### config.mk
export PLATFORM = ihp-sg13g2
export DESIGN_NAME = regfile_wr_ctrl_flat
export DESIGN_NICKNAME = d
export VERILOG_FILES = /design/src/rtl/regfile_wr_ctrl_if.sv /design/src/rtl/regfile_wr_ctrl.sv /design/src/flat_wrapper.sv
export SDC_FILE = /design/constraint.sdc
export NUM_CORES = 1
export LEC_CHECK = 0
export BUFFER_PORTS_ARGS = -buffer_cell sg13g2_buf_2
export CORE_MARGIN = 20
export CORE_UTILIZATION = 50
export CTS_BUF_LIST = sg13g2_buf_8 sg13g2_buf_16
export DETAILED_ROUTE_END_ITERATION = 7
export PLACE_DENSITY = 0.76
export REMOVE_ABC_BUFFERS = 1
export SLEW_MARGIN = 20
export SYNTH_ARGS = -nofsm -noshare
export SYNTH_HDL_FRONTEND = slang
export SYNTH_SLANG_ARGS = --single-unit
### constraint.sdc
create_clock -name CLK -period 0.8 [get_ports CLK]
set_input_delay 0.16 -clock CLK [delete_from_list [all_inputs] [get_ports CLK]]
set_output_delay 0.16 -clock CLK [all_outputs]
set_load 0.02 [all_outputs]
### src/rtl/regfile_wr_ctrl_if.sv
// Write-request and register-array bus for regfile_wr_ctrl.
// master drives requests; slave is the controller driving EN/D and status.
interface regfile_wr_ctrl_if #(
  parameter int DW   = 4,
  parameter int NREG = 8,
  parameter int AW   = 3
) ();
  logic            WR_VALID;
  logic            WR_READY;
  logic [AW-1:0]   WR_ADDR;
  logic [DW-1:0]   WR_DATA;
  logic            CLR_REQ;
  logic [NREG-1:0] EN;
  logic [DW-1:0]   D;
  logic            BUSY;
  logic            ERR;

  modport master (
    output WR_VALID, WR_ADDR, WR_DATA, CLR_REQ,
    input  WR_READY, EN, D, BUSY, ERR
  );

  modport slave (
    input  WR_VALID, WR_ADDR, WR_DATA, CLR_REQ,
    output WR_READY, EN, D, BUSY, ERR
  );
endinterface

### src/rtl/regfile_wr_ctrl.sv
// Write-port controller: 2-entry request FIFO, one-hot EN/D issue, sequenced clear.
// Optional macro REGFILE_REG0_ZERO_EN makes register 0 read-only zero.
module regfile_wr_ctrl #(
  parameter int DW    = 4,
  parameter int NREG  = 8,
  parameter int AW    = 3,
  parameter int DEPTH = 2
) (
  input  logic           CLK,
  input  logic           RST,
  regfile_wr_ctrl_if.slave bus
);
  localparam int PW = (DEPTH > 1) ? $clog2(DEPTH) : 1;
  localparam int CW = $clog2(DEPTH + 1);

  typedef enum logic [1:0] {IDLE, CLR_WAIT, CLR_RUN} state_e;

  state_e          state_q, state_d;
  logic [AW-1:0]   addr_mem [DEPTH];
  logic [DW-1:0]   data_mem [DEPTH];
  logic [PW-1:0]   wptr_q, wptr_d, rptr_q, rptr_d;
  logic [CW-1:0]   count_q, count_d;
  logic [AW-1:0]   clr_cnt_q, clr_cnt_d;
  logic            clr_pending_q, clr_pending_d;
  logic [NREG-1:0] en_q, en_d;
  logic [DW-1:0]   d_q, d_d;
  logic            err_q, err_d;
  logic            wr_ready, push, pop;
  logic [AW-1:0]   head_addr;
  logic [DW-1:0]   head_data;

  function automatic logic [PW-1:0] ptr_inc(input logic [PW-1:0] p);
    return (p == PW'(DEPTH - 1)) ? '0 : p + 1'b1;
  endfunction

  assign head_addr = addr_mem[rptr_q];
  assign head_data = data_mem[rptr_q];
  assign wr_ready  = (count_q < CW'(DEPTH)) && (state_q == IDLE) && !clr_pending_q;
  assign push      = bus.WR_VALID && wr_ready;
  // The clear walk owns the EN bus, so the FIFO only drains outside CLR_RUN.
  assign pop       = (count_q != '0) && (state_q != CLR_RUN);

  // NOTE: every always_comb output gets a default first so no path infers a latch.
  always_comb begin
    state_d       = state_q;
    clr_cnt_d     = clr_cnt_q;
    clr_pending_d = clr_pending_q;
    wptr_d        = push ? ptr_inc(wptr_q) : wptr_q;
    rptr_d        = pop  ? ptr_inc(rptr_q) : rptr_q;
    count_d       = count_q;
    if (push && !pop)      count_d = count_q + 1'b1;
    else if (pop && !push) count_d = count_q - 1'b1;
    en_d          = '0;
    d_d           = d_q;
    err_d         = err_q;

    if (pop) begin
      if ({1'b0, head_addr} >= (AW + 1)'(NREG)) begin
        err_d = 1'b1;
`ifdef REGFILE_REG0_ZERO_EN
      end else if (head_addr != '0) begin
`else
      end else begin
`endif
        en_d[head_addr] = 1'b1;
        d_d             = head_data;
      end
    end

    case (state_q)
      IDLE: begin
        // Anything still queued after this edge (including a same-edge push) drains first.
        if (bus.CLR_REQ) begin
          if (count_d != '0) begin
            state_d       = CLR_WAIT;
            clr_pending_d = 1'b1;
          end else begin
            state_d   = CLR_RUN;
            clr_cnt_d = '0;
          end
        end
      end
      CLR_WAIT: begin
        if (count_d == '0) begin
          state_d   = CLR_RUN;
          clr_cnt_d = '0;
        end
      end
      CLR_RUN: begin
        en_d            = '0;
        en_d[clr_cnt_q] = 1'b1;
        d_d             = '0;
        if (clr_cnt_q == AW'(NREG - 1)) begin
          state_d       = IDLE;
          clr_cnt_d     = '0;
          clr_pending_d = 1'b0;
          err_d         = 1'b0;
        end else begin
          clr_cnt_d = clr_cnt_q + 1'b1;
        end
      end
      default: state_d = IDLE;
    endcase
  end

  // NOTE: state uses non-blocking assignments so all flops update from pre-edge values.
  always_ff @(posedge CLK or negedge RST) begin
    if (!RST) begin
      state_q       <= IDLE;
      clr_cnt_q     <= '0;
      clr_pending_q <= 1'b0;
      wptr_q        <= '0;
      rptr_q        <= '0;
      count_q       <= '0;
      en_q          <= '0;
      d_q           <= '0;
      err_q         <= 1'b0;
    end else begin
      state_q       <= state_d;
      clr_cnt_q     <= clr_cnt_d;
      clr_pending_q <= clr_pending_d;
      wptr_q        <= wptr_d;
      rptr_q        <= rptr_d;
      count_q       <= count_d;
      en_q          <= en_d;
      d_q           <= d_d;
      err_q         <= err_d;
    end
  end

  // NOTE: FIFO storage has no reset; clearing count and pointers already discards it.
  always_ff @(posedge CLK) begin
    if (push) begin
      addr_mem[wptr_q] <= bus.WR_ADDR;
      data_mem[wptr_q] <= bus.WR_DATA;
    end
  end

  assign bus.WR_READY = wr_ready;
  assign bus.EN       = en_q;
  assign bus.D        = d_q;
  assign bus.BUSY     = (count_q != '0) || (state_q != IDLE);
  assign bus.ERR      = err_q;
endmodule

### src/flat_wrapper.sv
// flat-port wrapper written by rule: the top's interface ports become plain ports
module regfile_wr_ctrl_flat 
#(
  parameter int DW    = 4,
  parameter int NREG  = 8,
  parameter int AW    = 3,
  parameter int DEPTH = 2
)
  (CLK, RST, bus_WR_VALID, bus_WR_ADDR, bus_WR_DATA, bus_CLR_REQ, bus_WR_READY, bus_EN, bus_D, bus_BUSY, bus_ERR);
  regfile_wr_ctrl_if #(.DW(DW), .NREG(NREG), .AW(AW)) bus_i ();
  input  logic CLK;
  input  logic RST;
  input wire logic [$bits(bus_i.WR_VALID)-1:0] bus_WR_VALID;
  input wire logic [$bits(bus_i.WR_ADDR)-1:0] bus_WR_ADDR;
  input wire logic [$bits(bus_i.WR_DATA)-1:0] bus_WR_DATA;
  input wire logic [$bits(bus_i.CLR_REQ)-1:0] bus_CLR_REQ;
  output wire logic [$bits(bus_i.WR_READY)-1:0] bus_WR_READY;
  output wire logic [$bits(bus_i.EN)-1:0] bus_EN;
  output wire logic [$bits(bus_i.D)-1:0] bus_D;
  output wire logic [$bits(bus_i.BUSY)-1:0] bus_BUSY;
  output wire logic [$bits(bus_i.ERR)-1:0] bus_ERR;
  assign bus_i.WR_VALID = bus_WR_VALID;
  assign bus_i.WR_ADDR = bus_WR_ADDR;
  assign bus_i.WR_DATA = bus_WR_DATA;
  assign bus_i.CLR_REQ = bus_CLR_REQ;
  assign bus_WR_READY = bus_i.WR_READY;
  assign bus_EN = bus_i.EN;
  assign bus_D = bus_i.D;
  assign bus_BUSY = bus_i.BUSY;
  assign bus_ERR = bus_i.ERR;
  regfile_wr_ctrl #(.DW(DW), .NREG(NREG), .AW(AW), .DEPTH(DEPTH)) u_core (.CLK(CLK), .RST(RST), .bus(bus_i));
endmodule
==> flow_results.xml, run 1 <==
<?xml version="1.0" encoding="UTF-8"?>
<metrics>
  <group name="synthesis">
    <metric name="synth_comb_area_leader" unit="">simple AND/OR/NAND/NOR gates</metric>
    <metric name="yosysTopAreaCellShare" unit="%">58.56</metric>
    <metric name="yosys_register_bits" unit="">36</metric>
    <metric name="syn_inst" unit="">154</metric>
    <metric name="synth_area_leader_cell" unit="">dfrbpq_1</metric>
    <metric name="post_synth_xor_area_fraction" unit="%">0.9640</metric>
    <metric name="synth-compound-area-share" unit="%">11.56</metric>
    <metric name="synth_unique_cells" unit="">25</metric>
    <metric name="post_synth_mux_area_share" unit="%">9.037</metric>
    <metric name="synthesis.area" unit="mm^2">0.003012</metric>
    <metric name="yosys-top-cells-area" unit="">dfrbpq_1 (59%), mux2_1 (9.0%), o21ai_1 (4.8%)</metric>
    <metric name="yosys_warnings" unit="">1</metric>
    <metric name="syn-mean-instance-area" unit="um^2">19.56</metric>
    <metric name="seq_area_frac_synth" unit="%">58.56</metric>
    <metric name="synthSimpleGateAreaFrac" unit="%">14.82</metric>
  </group>
  <group name="cts">
    <metric name="cts_root_buffer" unit="">buf_8</metric>
    <metric name="cts.clk_slew.worst_paths" unit="ns">0.03</metric>
    <metric name="clkLatencyLatePin" unit="ns">0.17</metric>
    <metric name="cts_hold_buffers" unit="">0</metric>
    <metric name="tritoncts" unit="">done</metric>
    <metric name="cts-htree-levels" unit="">3</metric>
    <metric name="cts_made_buffers" unit="">9</metric>
    <metric name="cts_max_path_buffers" unit="">2</metric>
    <metric name="tritoncts_num_sinks" unit="">36</metric>
  </group>
  <group name="drt">
    <metric name="dr.pass1.iters" unit="">4</metric>
    <metric name="wl_per_cell" unit="um">24.88</metric>
    <metric name="detailroute.via_count" unit="">1393</metric>
    <metric name="routed_wl" unit="um">5672</metric>
    <metric name="ant_nets" unit="">0</metric>
    <metric name="drt-vias-per-instance" unit="">6.110</metric>
    <metric name="initialDrtViolationCount" unit="">91</metric>
    <metric name="post-route-drc-count" unit="">0</metric>
  </group>
  <group name="timing">
    <metric name="fin_tns_setup" unit="ns">-3.179</metric>
    <metric name="pins_over_their_fanout_limit" unit="">0</metric>
    <metric name="final.setup_skew" unit="ns">0.002309</metric>
    <metric name="share_of_the_clock_period_used_by_the_worst_path" unit="%">118.9</metric>
    <metric name="final_period_minus_worst_setup_slack" unit="ns">0.9512</metric>
    <metric name="slew_viol_final" unit="">0</metric>
    <metric name="finalHoldWorstSlack" unit="ns">0.1908</metric>
    <metric name="finalHoldViolations" unit="">0</metric>
    <metric name="max_clock_freq" unit="MHz">1051</metric>
    <metric name="slew-limit-headroom" unit="%">92.63</metric>
    <metric name="worst_pin_slew" unit="ns">0.1848</metric>
    <metric name="final-setup-viol-count" unit="">33</metric>
    <metric name="setup_repair_after_global_routing_missed_its_margin" unit="">yes</metric>
    <metric name="finalWorstSetupSlack" unit="ns">-0.1512</metric>
  </group>
  <group name="cells_and_area">
    <metric name="highest_count_cells_in_the_layout_ignoring_fill_and_taps" unit="">buf_2 (32), dfrbpq_1 (32), o21ai_1 (16)</metric>
    <metric name="stdcell_count" unit="">228</metric>
    <metric name="core_occupancy_in_the_finished_layout" unit="%">70.48</metric>
    <metric name="final-seq-area" unit="mm^2">0.001771</metric>
    <metric name="final_design_area_no_fill" unit="mm^2">0.003912</metric>
    <metric name="areaGrowthSynthToFinish" unit="%">29.88</metric>
    <metric name="multi_input_area" unit="mm^2">0.001127</metric>
    <metric name="n_fill_cell" unit="">249</metric>
    <metric name="drive_above_1_share" unit="%">30.26</metric>
    <metric name="finish.net_count" unit="">237</metric>
    <metric name="antenna-diode-count" unit="">0</metric>
  </group>
  <group name="global_routing">
    <metric name="grt_max_degree" unit="">9</metric>
    <metric name="grt_antenna_before_repair" unit="">0</metric>
    <metric name="global_route.usage.total" unit="%">5.543</metric>
    <metric name="grt_remaining_overflow" unit="">0</metric>
    <metric name="grt_pass1_wl" unit="um">8524</metric>
    <metric name="vias_in_the_first_global_route" unit="">1349</metric>
  </group>
  <group name="floorplanning">
    <metric name="design.core.area" unit="mm^2">0.005550</metric>
    <metric name="die_area" unit="mm^2">0.01383</metric>
    <metric name="dieWidth" unit="um">117.6</metric>
    <metric name="design.portCount" unit="">26</metric>
    <metric name="taps" unit="">0</metric>
    <metric name="starting_utilization_of_the_core_area" unit="%">54.27</metric>
    <metric name="fp-row-count" unit="">19</metric>
    <metric name="fp.dieH" unit="um">117.6</metric>
  </group>
  <group name="run_status">
    <metric name="violations" unit="">setup timing</metric>
    <metric name="status" unit="">finished with violations</metric>
  </group>
  <group name="placed_design">
    <metric name="port_buffers" unit="">24</metric>
    <metric name="routabilityCongestion" unit="">0.4986</metric>
    <metric name="post_dp_cell_area" unit="mm^2">0.003440</metric>
    <metric name="dp_slack" unit="ns">-0.1099</metric>
    <metric name="post_dp_hpwl" unit="um">4037</metric>
    <metric name="dp_cell_count" unit="">206</metric>
  </group>
  <group name="setup_path">
    <metric name="crit_path_cell_trace" unit="">nor4_2 -&gt; buf_2 -&gt; buf_8</metric>
    <metric name="timing.critical_path.required" unit="ns">0.64</metric>
    <metric name="critical_path.slowest_cell" unit="">nor4_2</metric>
    <metric name="worst_setup_path_end_kind" unit="">primary output</metric>
    <metric name="critical_path_arrival" unit="ns">0.79</metric>
    <metric name="crit_fanout" unit="">3</metric>
    <metric name="cp_slowest_stage_delay" unit="ns">0.20</metric>
    <metric name="startpoint_type" unit="">flip-flop</metric>
    <metric name="path_class" unit="">flip-flop to primary output</metric>
  </group>
  <group name="pwr">
    <metric name="cellPowerDensity" unit="mW/mm^2">1866</metric>
    <metric name="cellLeakagePower" unit="nW">132.5</metric>
    <metric name="peakVddDrop" unit="mV">25.46</metric>
    <metric name="finalPower" unit="mW">7.300</metric>
  </group>
  <group name="hold_path">
    <metric name="min-delay-path-class" unit="">input port to flip-flop</metric>
  </group>
  <group name="job">
    <metric name="max_cap_violations" unit="">0</metric>
  </group>
</metrics>
==> report_power, final <==
| part | internal [mW] | switching [mW] |
|---|---|---|
| combinational | 1.17 | 1.07 |
| sequential | 3.44 | 0.310 |
| clock | 0.839 | 0.474 |
==> layout make-up <==
cell class                      count  share of cell area [%]
Tie cell                           15                   2.783
Clock inverter                      4                  0.5566
Sequential cell                    36                   45.27
Multi-Input combinational cell     99                   28.80
Timing Repair Buffer               56                   15.86
Inverter                            9                   1.299
Clock buffer                        9                   5.427
==> repair_timing <==
item                       in CTS  in global routing
gates resized for setup        13                 22
pin swaps                      13                  8
setup endpoints to repair      37                 38
setup buffers                  10                  3
==> sequential cells by signal, indices dropped and copies added (netlist names) <==
| signal | count |
|---|---|
| u_core.addr_mem | 6 |
| u_core.bus.D | 4 |
| u_core.bus.EN | 8 |
| u_core.clr_cnt_q | 3 |
| u_core.clr_pending_q | 1 |
| u_core.count_q | 2 |
| u_core.data_mem | 8 |
| u_core.rptr_q | 1 |
| u_core.state_q | 2 |
| u_core.wptr_q | 1 |
==> synth_stat cells <==
| cell | number |
|---|---|
| a21o_1 | 1 |
| a21oi_1 | 5 |
| a221oi_1 | 4 |
| a22oi_1 | 8 |
| and2_1 | 3 |
| buf_1 | 5 |
| buf_4 | 2 |
| buf_8 | 1 |
| dfrbpq_1 | 36 |
| inv_1 | 9 |
| mux2_1 | 15 |
| nand2_1 | 4 |
| nand2b_1 | 4 |
| nand3_1 | 5 |
| nand3b_1 | 4 |
| nand4_1 | 3 |
| nor2_1 | 8 |
| nor2b_1 | 10 |
| nor3_1 | 1 |
| nor4_2 | 1 |
| o21ai_1 | 16 |
| or2_1 | 5 |
| tiehi | 1 |
| tielo | 1 |
| xnor2_1 | 2 |
==> layer usage <==
layer	global-route usage, %	routed length (um)
Metal2	14.93	3138
Metal4	0.06849	323
Metal5	0	0
Metal3	8.067	2210
==> worst max-delay path: cells and delay by family (launching register included) <==
| kind | cells | cell delay [ns] |
|---|---|---|
| buf+inv | 2 | 0.23 |
| flops | 1 | 0.19 |
| simple gates | 1 | 0.20 |
==> path summary, 6_finish.rpt <==
check,start,slack [ns],cells past startpoint,to
worst max-delay path,u_core.clr_pending_q,-0.15,3,bus_WR_READY
worst min-delay path,bus_WR_ADDR[1],0.19,2,u_core.addr_mem[1][1]
worst max register to register,u_core.count_q[1],-0.14,6,u_core.bus.EN[6]
worst min register to register,u_core.wptr_q,0.30,1,u_core.wptr_q
max in group asynchronous,RST,0.36,2,u_core.bus.EN[3]
min in group asynchronous,RST,0.25,1,u_core.clr_cnt_q[2]
==> cells by family (layout without fill, tap and decap cells) <==
| group | count (synthesis) | count (layout) |
|---|---|---|
| AOI/OAI and AO/OA | 34 | 34 |
| xor gates and xnor gates | 2 | 2 |
| buffers and inverters | 17 | 78 |
| DFF | 36 | 36 |
| muxes | 15 | 15 |
| other | 2 | 15 |
| and+or+nand+nor | 48 | 48 |
No activity file was read; power rests on OpenSTA's default activity.
==> inputs of run 2 (changes only) <==
--- a/config.mk
+++ b/config.mk
@@ -10,6 +10,7 @@
 export CORE_UTILIZATION = 50
 export CTS_BUF_LIST = sg13g2_buf_8 sg13g2_buf_16
 export DETAILED_ROUTE_END_ITERATION = 7
+export MAX_ROUTING_LAYER = Metal4
 export PLACE_DENSITY = 0.76
 export REMOVE_ABC_BUFFERS = 1
 export SLEW_MARGIN = 20
==> constraint.sdc (replaced) <==
create_clock -name CLK -period 0.8 [get_ports CLK]
set_input_delay 0.2 -clock CLK [delete_from_list [all_inputs] [get_ports CLK]]
set_output_delay 0.2 -clock CLK [all_outputs]
set_load 0.02 [all_outputs]
==> flow_results.xml, run 2 (synthesis results as in run 1) <==
<?xml version="1.0" encoding="UTF-8"?>
<metrics>
  <group name="hold_path">
    <metric name="min-delay-path-class" unit="">input port to flip-flop</metric>
    <metric name="hold-path-cell-count" unit="">2</metric>
  </group>
  <group name="setup_path">
    <metric name="timing.critical_path.required" unit="ns">0.85</metric>
    <metric name="path_class" unit="">flip-flop to flip-flop</metric>
    <metric name="worst_setup_path_end_kind" unit="">flip-flop</metric>
    <metric name="crit_fanout" unit="">7</metric>
    <metric name="startpoint_type" unit="">flip-flop</metric>
    <metric name="r2r.worst_path.cells" unit="">5</metric>
    <metric name="critical_path_arrival" unit="ns">0.99</metric>
  </group>
  <group name="timing">
    <metric name="setup_repair_after_global_routing_missed_its_margin" unit="">yes</metric>
    <metric name="share_of_the_clock_period_used_by_the_worst_path" unit="%">117.7</metric>
    <metric name="worst_pin_slew" unit="ns">0.1801</metric>
    <metric name="slew-limit-headroom" unit="%">92.82</metric>
    <metric name="pins_over_their_fanout_limit" unit="">0</metric>
    <metric name="slew_viol_final" unit="">0</metric>
    <metric name="finalHoldViolations" unit="">0</metric>
    <metric name="final_period_minus_worst_setup_slack" unit="ns">0.9417</metric>
    <metric name="final.setup_skew" unit="ns">0.001776</metric>
    <metric name="max_clock_freq" unit="MHz">1062</metric>
    <metric name="fin_tns_setup" unit="ns">-3.074</metric>
    <metric name="final-setup-viol-count" unit="">31</metric>
    <metric name="finalWorstSetupSlack" unit="ns">-0.1417</metric>
  </group>
  <group name="pwr">
    <metric name="peakVddDrop" unit="mV">37.81</metric>
    <metric name="cellPowerDensity" unit="mW/mm^2">1842</metric>
    <metric name="cellLeakagePower" unit="nW">132.5</metric>
  </group>
  <group name="drt">
    <metric name="routed_wl" unit="um">5469</metric>
    <metric name="drt-vias-per-instance" unit="">5.764</metric>
    <metric name="initialDrtViolationCount" unit="">61</metric>
    <metric name="dr.pass1.iters" unit="">4</metric>
    <metric name="metal3WireLength" unit="um">2113</metric>
    <metric name="post-route-drc-count" unit="">0</metric>
    <metric name="ant_nets" unit="">0</metric>
    <metric name="detailroute.via_count" unit="">1320</metric>
    <metric name="metal4RoutedLength" unit="um">212</metric>
    <metric name="wl_per_cell" unit="um">23.88</metric>
    <metric name="drt-metal2-wl" unit="um">3143</metric>
  </group>
  <group name="floorplanning">
    <metric name="starting_utilization_of_the_core_area" unit="%">54.27</metric>
    <metric name="design.core.area" unit="mm^2">0.005550</metric>
    <metric name="fp.dieH" unit="um">117.6</metric>
    <metric name="fp-row-count" unit="">19</metric>
    <metric name="dieWidth" unit="um">117.6</metric>
    <metric name="design.portCount" unit="">26</metric>
    <metric name="taps" unit="">0</metric>
    <metric name="die_area" unit="mm^2">0.01383</metric>
  </group>
  <group name="cells_and_area">
    <metric name="finish.net_count" unit="">238</metric>
    <metric name="highest_count_cells_in_the_layout_ignoring_fill_and_taps" unit="">buf_2 (32), dfrbpq_1 (32), o21ai_1 (16)</metric>
    <metric name="drive_above_1_share" unit="%">27.51</metric>
    <metric name="core_occupancy_in_the_finished_layout" unit="%">70.06</metric>
    <metric name="areaGrowthSynthToFinish" unit="%">29.10</metric>
    <metric name="antenna-diode-count" unit="">0</metric>
    <metric name="stdcell_count" unit="">229</metric>
  </group>
  <group name="cts">
    <metric name="cts_max_path_buffers" unit="">2</metric>
    <metric name="cts-htree-levels" unit="">3</metric>
    <metric name="tritoncts" unit="">done</metric>
    <metric name="cts_root_buffer" unit="">buf_8</metric>
    <metric name="cts.clk_slew.worst_paths" unit="ns">0.03</metric>
    <metric name="clkLatencyLatePin" unit="ns">0.17</metric>
    <metric name="cts_hold_buffers" unit="">0</metric>
    <metric name="tritoncts_num_sinks" unit="">36</metric>
    <metric name="cts_made_buffers" unit="">9</metric>
  </group>
  <group name="global_routing">
    <metric name="global_route.usage.total" unit="%">7.716</metric>
    <metric name="grt_max_degree" unit="">9</metric>
    <metric name="grt_remaining_overflow" unit="">0</metric>
    <metric name="grt_antenna_before_repair" unit="">0</metric>
    <metric name="grt_pass1_wl" unit="um">8294</metric>
    <metric name="vias_in_the_first_global_route" unit="">1332</metric>
  </group>
  <group name="job">
    <metric name="max_cap_violations" unit="">0</metric>
  </group>
  <group name="run_status">
    <metric name="status" unit="">finished with violations</metric>
    <metric name="violations" unit="">setup timing</metric>
  </group>
  <group name="placed_design">
    <metric name="port_buffers" unit="">24</metric>
    <metric name="post_dp_hpwl" unit="um">4140</metric>
    <metric name="routabilityCongestion" unit="">0.6262</metric>
    <metric name="dp_cell_count" unit="">207</metric>
  </group>
</metrics>
[run 2: changes by cell type in the layout (fill, tap and decap cells not counted), moves of 2 or more]
cell / before / now
buf_4: 8 / 6
buf_1: 10 / 13
nand2_1: 1 / 3
nand2_2: 3 / 1
[run 2: power breakdown]
part | internal, mW | switching, mW
registers | 3.44 | 0.288
clock network | 0.838 | 0.463
logic | 1.12 | 1.02
[run 2: layer usage]
layer   part of all wire (%)  vias up  track usage [%]
Metal1                     -      701                -
Metal2                    57      581            15.38
Metal3                    39       38            7.706
Metal4                   3.9        0          0.06849
Metal5                     0        -                -
[run 2: final cells by class]
cell class	instances	area, um^2
clock inverters	4	21.77
tie cells	15	108.9
clock buffers	9	212.3
flip-flops and latches	36	1771
inverters	9	50.80
repair buffers	57	613.3
fillers	256	1662
multi-input cells	99	1110
[run 2: stage by stage]
step	instance area (um^2)	total power [mW]	setup WS (ns)	hold WS, ns
floorplan	3017	4.858	-0.4507	0.2679
global placement	3480	5.541	-0.05896	0.2885
detailed placement	3480	5.642	-0.09491	0.2907
CTS	3837	7.109	-0.1374	0.2267
global route	3888	7.516	-0.1914	0.2264
finish	3888	7.161	-0.1417	0.2330
[run 2: path summary, 6_finish.rpt]
kind                                       from                     to  slack (ns)
min in group asynchronous                   RST    u_core.clr_cnt_q[1]        0.27
max in group asynchronous                   RST       u_core.bus.EN[3]        0.34
setup / recovery           u_core.clr_pending_q  u_core.addr_mem[0][2]       -0.14
setup reg to reg           u_core.clr_pending_q  u_core.addr_mem[0][2]       -0.14
hold reg to reg                   u_core.wptr_q          u_core.wptr_q        0.30
hold / removal                   bus_WR_DATA[3]  u_core.data_mem[1][3]        0.23
[run 2: timing repair]
action	CTS	global route
resized for setup	9	13
gates cloned	0	0
pin swaps	9	7
setup endpoints to repair	36	38
setup buffers	8	1
[run 2: critical path, stage by stage (launching register included)]
cell and delay (ns):
dfrbpq_2 0.19, nor4_2 0.16, buf_2 0.11, nand3b_1 0.09, buf_4 0.12, mux2_1 0.14
==> inputs of run 3 (changes only) <==
--- a/config.mk
+++ b/config.mk
@@ -6,12 +6,14 @@
 export NUM_CORES = 1
 export LEC_CHECK = 0
 export BUFFER_PORTS_ARGS = -buffer_cell sg13g2_buf_2
+export CELL_PAD_IN_SITES_DETAIL_PLACEMENT = 1
+export CELL_PAD_IN_SITES_GLOBAL_PLACEMENT = 1
 export CORE_MARGIN = 20
-export CORE_UTILIZATION = 50
+export CORE_UTILIZATION = 41
 export CTS_BUF_LIST = sg13g2_buf_8 sg13g2_buf_16
 export DETAILED_ROUTE_END_ITERATION = 7
 export MAX_ROUTING_LAYER = Metal4
-export PLACE_DENSITY = 0.76
+export PLACE_DENSITY = 0.8
 export REMOVE_ABC_BUFFERS = 1
 export SLEW_MARGIN = 20
 export SYNTH_ARGS = -nofsm -noshare
==> flow_results.xml, run 3 (synthesis results as in run 1) <==
<?xml version="1.0" encoding="UTF-8"?>
<metrics>
  <group name="run_status">
    <metric name="violations" unit="">setup timing</metric>
    <metric name="status" unit="">finished with violations</metric>
  </group>
  <group name="pwr">
    <metric name="cellPowerDensity" unit="mW/mm^2">1871</metric>
    <metric name="finalPower" unit="mW">7.460</metric>
    <metric name="peakVddDrop" unit="mV">14.23</metric>
    <metric name="cellLeakagePower" unit="nW">181.5</metric>
  </group>
  <group name="cts">
    <metric name="tritoncts" unit="">done</metric>
    <metric name="cts.clk_slew.worst_paths" unit="ns">0.03</metric>
    <metric name="cts_max_path_buffers" unit="">2</metric>
    <metric name="cts_hold_buffers" unit="">0</metric>
    <metric name="cts_root_buffer" unit="">buf_8</metric>
    <metric name="clkLatencyLatePin" unit="ns">0.17</metric>
    <metric name="cts_made_buffers" unit="">9</metric>
    <metric name="tritoncts_num_sinks" unit="">36</metric>
    <metric name="cts-htree-levels" unit="">3</metric>
  </group>
  <group name="drt">
    <metric name="routed_wl" unit="um">6783</metric>
    <metric name="detailroute.via_count" unit="">1449</metric>
    <metric name="dr.pass1.iters" unit="">4</metric>
    <metric name="initialDrtViolationCount" unit="">82</metric>
    <metric name="ant_nets" unit="">0</metric>
    <metric name="metal3WireLength" unit="um">2557</metric>
    <metric name="drt-metal2-wl" unit="um">4044</metric>
    <metric name="metal4RoutedLength" unit="um">182</metric>
    <metric name="drt-vias-per-instance" unit="">6.219</metric>
    <metric name="post-route-drc-count" unit="">0</metric>
    <metric name="wl_per_cell" unit="um">29.11</metric>
  </group>
  <group name="cells_and_area">
    <metric name="core_occupancy_in_the_finished_layout" unit="%">58.77</metric>
    <metric name="finish.net_count" unit="">242</metric>
    <metric name="highest_count_cells_in_the_layout_ignoring_fill_and_taps" unit="">buf_2 (32), dfrbpq_1 (32), buf_8 (17)</metric>
    <metric name="antenna-diode-count" unit="">0</metric>
    <metric name="drive_above_1_share" unit="%">28.76</metric>
    <metric name="areaGrowthSynthToFinish" unit="%">32.35</metric>
  </group>
  <group name="placed_design">
    <metric name="port_buffers" unit="">24</metric>
    <metric name="routabilityCongestion" unit="">0.6014</metric>
    <metric name="post_dp_hpwl" unit="um">4618</metric>
  </group>
  <group name="floorplanning">
    <metric name="fp-row-count" unit="">21</metric>
    <metric name="starting_utilization_of_the_core_area" unit="%">44.41</metric>
    <metric name="design.core.area" unit="mm^2">0.006782</metric>
    <metric name="fp.dieH" unit="um">125.7</metric>
    <metric name="dieWidth" unit="um">125.7</metric>
    <metric name="die_area" unit="mm^2">0.01580</metric>
    <metric name="taps" unit="">0</metric>
    <metric name="design.portCount" unit="">26</metric>
  </group>
  <group name="global_routing">
    <metric name="grt_max_degree" unit="">9</metric>
    <metric name="use_metal4" unit="%">0</metric>
    <metric name="grt_pass1_wl" unit="um">9777</metric>
    <metric name="grt_use_metal2" unit="%">16.30</metric>
    <metric name="grt_antenna_before_repair" unit="">0</metric>
    <metric name="global_route.usage.total" unit="%">7.927</metric>
    <metric name="vias_in_the_first_global_route" unit="">1467</metric>
    <metric name="use_metal3" unit="%">7.588</metric>
    <metric name="grt-busiest-layer" unit="">Metal2</metric>
    <metric name="grt_remaining_overflow" unit="">0</metric>
  </group>
  <group name="setup_path">
    <metric name="worst_setup_path_end_kind" unit="">primary output</metric>
    <metric name="cp_slowest_stage_delay" unit="ns">0.19</metric>
    <metric name="path_class" unit="">flip-flop to primary output</metric>
    <metric name="startpoint_type" unit="">flip-flop</metric>
    <metric name="timing.critical_path.max_delay_family" unit="">simple AND/OR/NAND/NOR gates</metric>
    <metric name="timing.critical_path.required" unit="ns">0.60</metric>
    <metric name="critical_path_arrival" unit="ns">0.80</metric>
    <metric name="crit_path_cell_trace" unit="">buf_8 -&gt; or2_1 -&gt; nand2b_1 -&gt; buf_2</metric>
    <metric name="timing.critical_path.buf_inv" unit="">2</metric>
    <metric name="crit_fanout" unit="">2</metric>
    <metric name="critical_path.slowest_cell" unit="">dfrbpq_2</metric>
  </group>
  <group name="timing">
    <metric name="pins_over_their_fanout_limit" unit="">0</metric>
    <metric name="final.setup_skew" unit="ns">0.003339</metric>
    <metric name="finalWorstSetupSlack" unit="ns">-0.2036</metric>
    <metric name="share_of_the_clock_period_used_by_the_worst_path" unit="%">125.5</metric>
    <metric name="slew_viol_final" unit="">0</metric>
    <metric name="fin_tns_setup" unit="ns">-4.952</metric>
    <metric name="final-setup-viol-count" unit="">37</metric>
    <metric name="finalHoldViolations" unit="">0</metric>
    <metric name="final_period_minus_worst_setup_slack" unit="ns">1.004</metric>
    <metric name="setup_repair_after_global_routing_missed_its_margin" unit="">yes</metric>
    <metric name="worst_pin_slew" unit="ns">0.1907</metric>
    <metric name="slew-limit-headroom" unit="%">92.39</metric>
    <metric name="max_clock_freq" unit="MHz">996.4</metric>
  </group>
  <group name="job">
    <metric name="max_cap_violations" unit="">0</metric>
  </group>
  <group name="hold_path">
    <metric name="min-delay-path-class" unit="">input port to flip-flop</metric>
  </group>
</metrics>
==> run 3: power by group <==
part / internal, mW / switching (mW)
registers: 3.44 / 0.324
logic: 1.19 / 1.15
clock network: 0.840 / 0.519
total: 5.47 / 1.99
==> run 3: area by class of cell <==
cell class | instances | area, um^2
inverters | 9 | 50.80
repair buffers | 61 | 705.8
tie cells | 15 | 108.9
clock buffers | 9 | 212.3
multi-input cells | 99 | 1116
fillers | 426 | 2796
clock inverters | 4 | 21.77
flip-flops and latches | 36 | 1771
==> run 3: final timing paths <==
check | start | to | slack [ns] | cells past startpoint
min | bus_WR_DATA[3] | u_core.data_mem[1][3] | 0.23 | 2
min in group asynchronous | RST | u_core.clr_cnt_q[1] | 0.29 | 1
max | u_core.count_q[1] | bus_BUSY | -0.20 | 4
max reg2reg | u_core.state_q[1] | u_core.addr_mem[1][1] | -0.19 | 5
min reg2reg | u_core.bus.D[2] | u_core.bus.D[2] | 0.31 | 2
max in group asynchronous | RST | u_core.wptr_q | 0.30 | 2
==> run 3: timing repair <==
| item | 4_1_cts | 5_1_grt |
|---|---|---|
| pin swaps | 15 | 9 |
| resized for setup | 14 | 21 |
| endpoints found under the setup margin | 36 | 38 |
| setup buffers | 7 | 8 |
==> run 3: worst register-to-register path: stages, from the launching register on <==
cell	delay, ns
dfrbpq_2	0.21
nor4_2	0.16
buf_1	0.11
nand3_1	0.13
buf_8	0.13
mux2_1	0.14
==> run 3: metal layers <==
metal   part of all wire, %  up-vias
Metal3                   38       44
Metal1                    -      710
Metal2                   60      695
Metal5                    0        -
Metal4                  2.7        0
==> run 3: per-stage QoR <==
stage | instance area, um^2 | hold WS (ns) | std cells | worst slack [ns]
2_1_floorplan | 3017 | 0.2679 | 159 | -0.4507
3_3_place_gp | 3466 | 0.2862 | 210 | -0.05968
3_5_place_dp | 3466 | 0.3052 | 210 | -0.1117
4_1_cts | 3825 | 0.2202 | 229 | -0.1466
5_1_grt | 3986 | 0.2209 | 233 | -0.2556
6_report | 3986 | 0.2285 | 233 | -0.2036
